--- config.mk ---
export PLATFORM = ihp-sg13g2
export DESIGN_NAME = reg_bus_sequencer
export DESIGN_NICKNAME = d
export VERILOG_FILES = /design/src/rtl/reg_bus_sequencer_pkg.sv /design/src/rtl/register_nbit.sv /design/src/rtl/reg_bus_sequencer.sv
export SDC_FILE = /design/constraint.sdc
export NUM_CORES = 1
export LEC_CHECK = 0
export ABC_AREA = 1
export BUFFER_PORTS_ARGS = -buffer_cell sg13g2_buf_2
export CAP_MARGIN = 15
export CORE_AREA = 24 24 145 148
export DETAILED_ROUTE_END_ITERATION = 10
export DIE_AREA = 0 0 169 172
export HOLD_SLACK_MARGIN = 0.05
export PLACE_DENSITY = 0.53
export SETUP_SLACK_MARGIN = 0.5
export SLEW_MARGIN = 15
export SYNTH_ARGS = -nofsm -noshare
export SYNTH_HDL_FRONTEND = slang
export SYNTH_SLANG_ARGS = --single-unit
--- constraint.sdc ---
create_clock -name clk -period 1.5 [get_ports clk]
set_input_delay 0.15 -clock clk [delete_from_list [all_inputs] [get_ports clk]]
set_output_delay 0.15 -clock clk [all_outputs]
set_load 0.01 [all_outputs]
--- src/rtl/reg_bus_sequencer_pkg.sv ---
// Shared opcode and FSM state encodings for the register-bus sequencer.
package reg_bus_sequencer_pkg;

    localparam int unsigned OP_W    = 2;
    localparam int unsigned STATE_W = 2;

    localparam logic [OP_W-1:0] OP_MOV = 2'd0;
    localparam logic [OP_W-1:0] OP_LDI = 2'd1;
    localparam logic [OP_W-1:0] OP_OUT = 2'd2;
    localparam logic [OP_W-1:0] OP_NOP = 2'd3;

    localparam logic [STATE_W-1:0] ST_IDLE  = 2'd0;
    localparam logic [STATE_W-1:0] ST_DRIVE = 2'd1;
    localparam logic [STATE_W-1:0] ST_LATCH = 2'd2;
    localparam logic [STATE_W-1:0] ST_DONE  = 2'd3;

    function automatic logic op_uses_src(input logic [OP_W-1:0] op);
        return (op == OP_MOV) || (op == OP_OUT);
    endfunction

    function automatic logic op_uses_dst(input logic [OP_W-1:0] op);
        return (op == OP_MOV) || (op == OP_LDI);
    endfunction

endpackage

--- src/rtl/register_nbit.sv ---
// N-bit load-enabled register with asynchronous active-high clear.
module register_nbit #(
    parameter int unsigned N = 8
) (
    input  logic         clk,
    input  logic         reset,
    input  logic         load,
    input  logic [N-1:0] d,
    output logic [N-1:0] q
);

    always_ff @(posedge clk or posedge reset) begin
        if (reset) begin
            q <= '0;
        end else if (load) begin
            q <= d;
        end
    end

endmodule

--- src/rtl/reg_bus_sequencer.sv ---
// Sequences MOV/LDI/OUT/NOP commands over a single shared bus feeding a
// register bank and a held output register.
module reg_bus_sequencer
    import reg_bus_sequencer_pkg::*;
#(
    parameter int unsigned WIDTH    = 8,
    parameter int unsigned NUM_REGS = 4,
    parameter int unsigned IDX_W    = $clog2(NUM_REGS)
) (
    input  logic             clk,
    input  logic             reset,
    input  logic             cmd_valid,
    output logic             cmd_ready,
    input  logic [OP_W-1:0]  cmd_op,
    input  logic [IDX_W-1:0] cmd_src,
    input  logic [IDX_W-1:0] cmd_dst,
    input  logic [WIDTH-1:0] cmd_imm,
    output logic [WIDTH-1:0] bus,
    output logic [WIDTH-1:0] out_val,
    output logic             busy,
    output logic             done,
    output logic             err
);

    logic [STATE_W-1:0] state_q;
    logic [STATE_W-1:0] state_next;
    logic               err_q;
    logic               err_next;

    logic [OP_W-1:0]    op_q;
    logic [IDX_W-1:0]   src_q;
    logic [IDX_W-1:0]   dst_q;
    logic [WIDTH-1:0]   imm_q;

    logic               accept_c;
    logic               bad_c;
    logic [WIDTH-1:0]   src_val;
    logic [NUM_REGS-1:0] reg_load;
    logic               out_load;
    logic [WIDTH-1:0]   reg_q [NUM_REGS];

    assign accept_c = cmd_valid && cmd_ready;

    // Only index fields the opcode actually uses can cause a rejection.
    assign bad_c = (op_uses_src(cmd_op) && (32'(cmd_src) >= NUM_REGS)) ||
                   (op_uses_dst(cmd_op) && (32'(cmd_dst) >= NUM_REGS));

    always_ff @(posedge clk or posedge reset) begin
        if (reset) begin
            state_q <= ST_IDLE;
            err_q   <= 1'b0;
        end else begin
            state_q <= state_next;
            err_q   <= err_next;
        end
    end

    always_comb begin
        state_next = state_q;
        err_next   = 1'b0;
        case (state_q)
            ST_IDLE: begin
                if (accept_c) begin
                    if (bad_c) begin
                        err_next = 1'b1;
                    end else if (cmd_op == OP_NOP) begin
                        state_next = ST_DONE;
                    end else begin
                        state_next = ST_DRIVE;
                    end
                end
            end
            ST_DRIVE: state_next = ST_LATCH;
            ST_LATCH: state_next = ST_DONE;
            ST_DONE:  state_next = ST_IDLE;
            default:  state_next = ST_IDLE;
        endcase
    end

    always_ff @(posedge clk or posedge reset) begin
        if (reset) begin
            op_q  <= '0;
            src_q <= '0;
            dst_q <= '0;
            imm_q <= '0;
        end else if (accept_c) begin
            op_q  <= cmd_op;
            src_q <= cmd_src;
            dst_q <= cmd_dst;
            imm_q <= cmd_imm;
        end
    end

    // Single bus source: immediate for LDI, otherwise the selected register.
    always_comb begin
        src_val = '0;
        for (int unsigned i = 0; i < NUM_REGS; i++) begin
            if (src_q == IDX_W'(i)) begin
                src_val = reg_q[i];
            end
        end
        if ((state_q == ST_DRIVE) || (state_q == ST_LATCH)) begin
            bus = (op_q == OP_LDI) ? imm_q : src_val;
        end else begin
            bus = '0;
        end
    end

    always_comb begin
        reg_load = '0;
        for (int unsigned i = 0; i < NUM_REGS; i++) begin
            reg_load[i] = (state_q == ST_LATCH) && op_uses_dst(op_q) &&
                          (dst_q == IDX_W'(i));
        end
        out_load = (state_q == ST_LATCH) && (op_q == OP_OUT);
    end

    for (genvar g = 0; g < NUM_REGS; g++) begin : g_reg
        register_nbit #(.N(WIDTH)) u_reg (
            .clk   (clk),
            .reset (reset),
            .load  (reg_load[g]),
            .d     (bus),
            .q     (reg_q[g])
        );
    end

    register_nbit #(.N(WIDTH)) u_out (
        .clk   (clk),
        .reset (reset),
        .load  (out_load),
        .d     (bus),
        .q     (out_val)
    );

    assign cmd_ready = (state_q == ST_IDLE);
    assign busy      = (state_q != ST_IDLE);
    assign done      = (state_q == ST_DONE);
    assign err       = err_q;

endmodule

==> impl_table.tex <==
\begin{tabular}{lr}
\hline
Metric & Value \\
\hline
\multicolumn{2}{l}{\textbf{Die}} \\
Die Footprint & 29100 µm² \\
Number of well taps & 0 \\
Number of standard-cell rows in the floorplan & 32 \\
Die X-Extent & 169 µm \\
IO Count & 37 \\
Core Area & 14600 µm² \\
Initial Utilization & 0.342 \\
Die height & 172 µm \\
\multicolumn{2}{l}{\textbf{Logic synthesis}} \\
Sequential-to-total area share from yosys stat & 0.548 \\
Most frequent cells after synthesis & sg13g2\_nand2\_1 (101), sg13g2\_dfrbpq\_1 (56), sg13g2\_nand3\_1 (49), sg13g2\_a21oi\_1 (30), sg13g2\_nor2\_1 (25) \\
Post-synthesis compound-gate area fraction & 0.0544 \\
Post-synth top area cell & sg13g2\_dfrbpq\_1 \\
Simple-gate portion of the synthesized area & 0.340 \\
Flip-flop and latch count after synthesis & 56 \\
Post-synthesis xor/xnor area fraction & 0.00290 \\
Syn Nets & 348 \\
Commonest register cell after synthesis & sg13g2\_dfrbpq\_1 \\
Top-count cell post-synth & sg13g2\_nand2\_1 \\
Per-instance average area after synthesis & 15.1 µm² \\
Distinct cells, synth & 20 \\
Synth top area share & 0.548 \\
Dominant combinational cell family by area after synthesis & simple AND/OR/NAND/NOR gates \\
Number of instances in the synthesized netlist & 331 \\
Mux share of post-synthesis cell area & 0 \\
Count of yosys warnings during synthesis & 1 \\
Mapped cell area & 5000 µm² \\
Main area contributors after synthesis & sg13g2\_dfrbpq\_1 (55\%), sg13g2\_nand2\_1 (15\%), sg13g2\_nand3\_1 (8.9\%), sg13g2\_a21oi\_1 (5.4\%), sg13g2\_nor2\_1 (3.6\%) \\
\multicolumn{2}{l}{\textbf{Cells and area}} \\
Filler Cell Count & 913 \\
Final-stage net count & 470 \\
Area of all sequential standard cells & 2750 µm² \\
Fraction of layout instances using a drive strength above 1 & 0.355 \\
Area growth from synthesis to layout & 32.2\% \\
Multi-input gate area & 2140 µm² \\
ANT cells & 0 \\
\multicolumn{2}{l}{\textbf{STA}} \\
Minimum hold slack & 0.0867 ns \\
Final max-slew violation count & 0 \\
Final hold viol count & 0 \\
Final setup vio count & 0 \\
Max Clock Skew & 0.00648 ns \\
RSZ-0062 raised after global routing & yes \\
Crit share post-route & 0.813 \\
Final critical path time including I/O delays and setup & 1.22 ns \\
Worst slew margin & 0.908 \\
F\_max & 820 MHz \\
Max-fanout violation count & 0 \\
Transition at the pin with the smallest max-transition slack & 0.231 ns \\
Final TNS setup & 0 ns \\
\multicolumn{2}{l}{\textbf{Setup path}} \\
Crit path max fanout & 6 \\
Class of the most critical setup path & reg -> out \\
Setup crit start kind & flop \\
Endpoint class of the critical path & output pin \\
Minimum setup slack among reg-to-reg paths & 0.39 ns \\
Critical path arrival & 1.07 ns \\
CP required & 1.35 ns \\
\multicolumn{2}{l}{\textbf{Global routing}} \\
Pin count of the biggest net entering global routing & 9 \\
Antenna violations before repair & 0 \\
First-pass GRT wire length & 18100 µm \\
Remaining global-route overflow & 0 \\
Global routing usage summed across all routing layers & 0.0565 \\
Via count of the first global-routing pass & 2672 \\
\multicolumn{2}{l}{\textbf{Power and ir drop}} \\
Leakage dissipation & 538 nW \\
PD cells & 984 nW/µm² \\
Worst supply voltage drop on vdd & 12.9 mV \\
Total design power & 6.51 mW \\
\multicolumn{2}{l}{\textbf{Route}} \\
Routed vias & 2545 \\
Initial detailed-routing violation count & 149 \\
Sum of routed wire length over all layers & 11900 µm \\
Routed length per placed instance & 26.4 µm \\
Residual antenna-violating net count after detailed routing & 0 \\
Remaining routing DRC violations & 0 \\
Mean number of vias per cell & 5.64 \\
Drt first pass iters & 4 \\
\multicolumn{2}{l}{\textbf{Clocking}} \\
CTS Buf Count & 9 \\
Clock latency on the worst-skew pair & 0.23 ns \\
Clock transition at the registers of the reported paths & 0.05 ns \\
Cts-stage hold buffer count & 0 \\
Library cell used as clock root buffer & sg13g2\_buf\_4 \\
Number of buffers on the longest clock path & 2 \\
Sink Count & 56 \\
H-Tree Depth & 3 \\
Clock tree from TritonCTS & done \\
\multicolumn{2}{l}{\textbf{Outcome}} \\
Outcome & finished clean \\
\multicolumn{2}{l}{\textbf{Run}} \\
Number of max-cap violations & 0 \\
\multicolumn{2}{l}{\textbf{Place}} \\
Buffers on Ports & 35 \\
DP HPWL & 8280 µm \\
Routability congestion estimate & 0.483 \\
\multicolumn{2}{l}{\textbf{Worst hold path}} \\
Min-delay worst type & in -> reg \\
\hline
\end{tabular}
[path summary, 6_finish.rpt]
path,from,to,cells after the start
hold / removal,cmd_dst[0],dst_q[0],3
hold reg to reg,g_reg[2].u_reg.q[7],g_reg[2].u_reg.q[7],2
setup reg to reg,src_q[0],u_out.q[3],9
max in group asynchronous,reset,imm_q[7],4
setup / recovery,src_q[0],bus[2],8
min in group asynchronous,reset,u_out.q[3],2
[layer usage]
| metal | share of wire | track usage | vias to the layer above | wire length [µm] |
|---|---|---|---|---|
| Metal1 | - | - | 1345 | - |
| Metal2 | 0.52 | 0.143 | 1151 | 6230 |
| Metal3 | 0.45 | 0.0898 | 49 | 5360 |
| Metal4 | 0.028 | 0 | 0 | 339 |
| Metal5 | 0 | 0 | - | 0 |
[worst max-delay path, cell delays in order, from the launching register on]
cell and delay (ns):
sg13g2_dfrbpq_2 0.22, sg13g2_buf_1 0.09, sg13g2_nor2_2 0.15, sg13g2_nand2_1 0.09, sg13g2_nand2_1 0.05, sg13g2_nor2_1 0.04
sg13g2_nand2_2 0.04, sg13g2_and2_1 0.08, sg13g2_buf_2 0.08
[cells by family (layout without fill, tap and decap cells)]
family / after synthesis / count (layout)
simple gates: 209 / 209
flops: 56 / 56
buf+inv: 34 / 154
compound gates: 30 / 30
other cells: 1 / 1
xor+xnor: 1 / 1
[sequential cells by signal, indices dropped and copies added (netlist names)]
register   cells
state_q        2
dst_q          2
src_q          2
u_out.q        8
imm_q          8
g.u_reg.q     32
op_q           2
[through the flow]
step	area, µm²	utilization	setup WS, ns	std cells
after global routing	6620	0.452	0.200	451
after CTS	6260	0.428	0.302	434
after floorplan	5010	-	0.592	331
after global placement	5410	0.370	0.279	384
after detailed placement	5410	0.370	0.234	384
final	6620	0.452	0.281	451
[what timing repair did]
item | 4_1_cts | 5_1_grt
pin swaps | 39 | 23
setup buffers | 41 | 17
gates resized for setup | 73 | 39
gates cloned | 0 | 0
endpoints found under the setup margin | 59 | 57
[cell usage in the layout, fill, tap and decap left out]
| master | synthesis | final |
|---|---|---|
| sg13g2_dfrbpq_1 | 56 | 51 |
| sg13g2_nor2_2 | 4 | 11 |
| sg13g2_nor2b_1 | 14 | 11 |
| sg13g2_nor2_1 | 25 | 18 |
| sg13g2_buf_4 | 3 | 13 |
| sg13g2_buf_2 | 0 | 58 |
| sg13g2_inv_2 | 5 | 7 |
| sg13g2_a21oi_1 | 30 | 21 |
| sg13g2_inv_4 | 1 | 4 |
| sg13g2_inv_8 | 0 | 2 |
| sg13g2_nor3_2 | 1 | 1 |
| sg13g2_nand2_2 | 4 | 22 |
| sg13g2_dfrbpq_2 | 0 | 5 |
| sg13g2_inv_1 | 22 | 15 |
| sg13g2_a21oi_2 | 0 | 9 |
| sg13g2_and2_1 | 8 | 8 |
| sg13g2_xnor2_1 | 1 | 1 |
| sg13g2_tielo | 1 | 1 |
| sg13g2_nand3_1 | 49 | 49 |
| sg13g2_buf_1 | 1 | 31 |
| sg13g2_nor2b_2 | 0 | 3 |
| sg13g2_nor4_2 | 1 | 1 |
| sg13g2_buf_8 | 2 | 24 |
| sg13g2_nor3_1 | 2 | 2 |
| sg13g2_nand2_1 | 101 | 83 |
[where the power goes]
part / internal, mW / total (mW) / switching [mW]
clock: 0.222 / 0.541 / 0.319
sequential: 2.81 / 3.00 / 0.194
combinational: 1.43 / 2.97 / 1.55
[layout make-up]
| class | instances | share of cell area |
|---|---|---|
| timing repair buffer | 117 | 0.208 |
| tie | 1 | 0.00110 |
| clock buffer | 9 | 0.0197 |
| inverter | 28 | 0.0321 |
| sequential | 56 | 0.416 |
| multi-input combinational | 240 | 0.323 |
No activity file was read; power rests on OpenSTA's default activity.
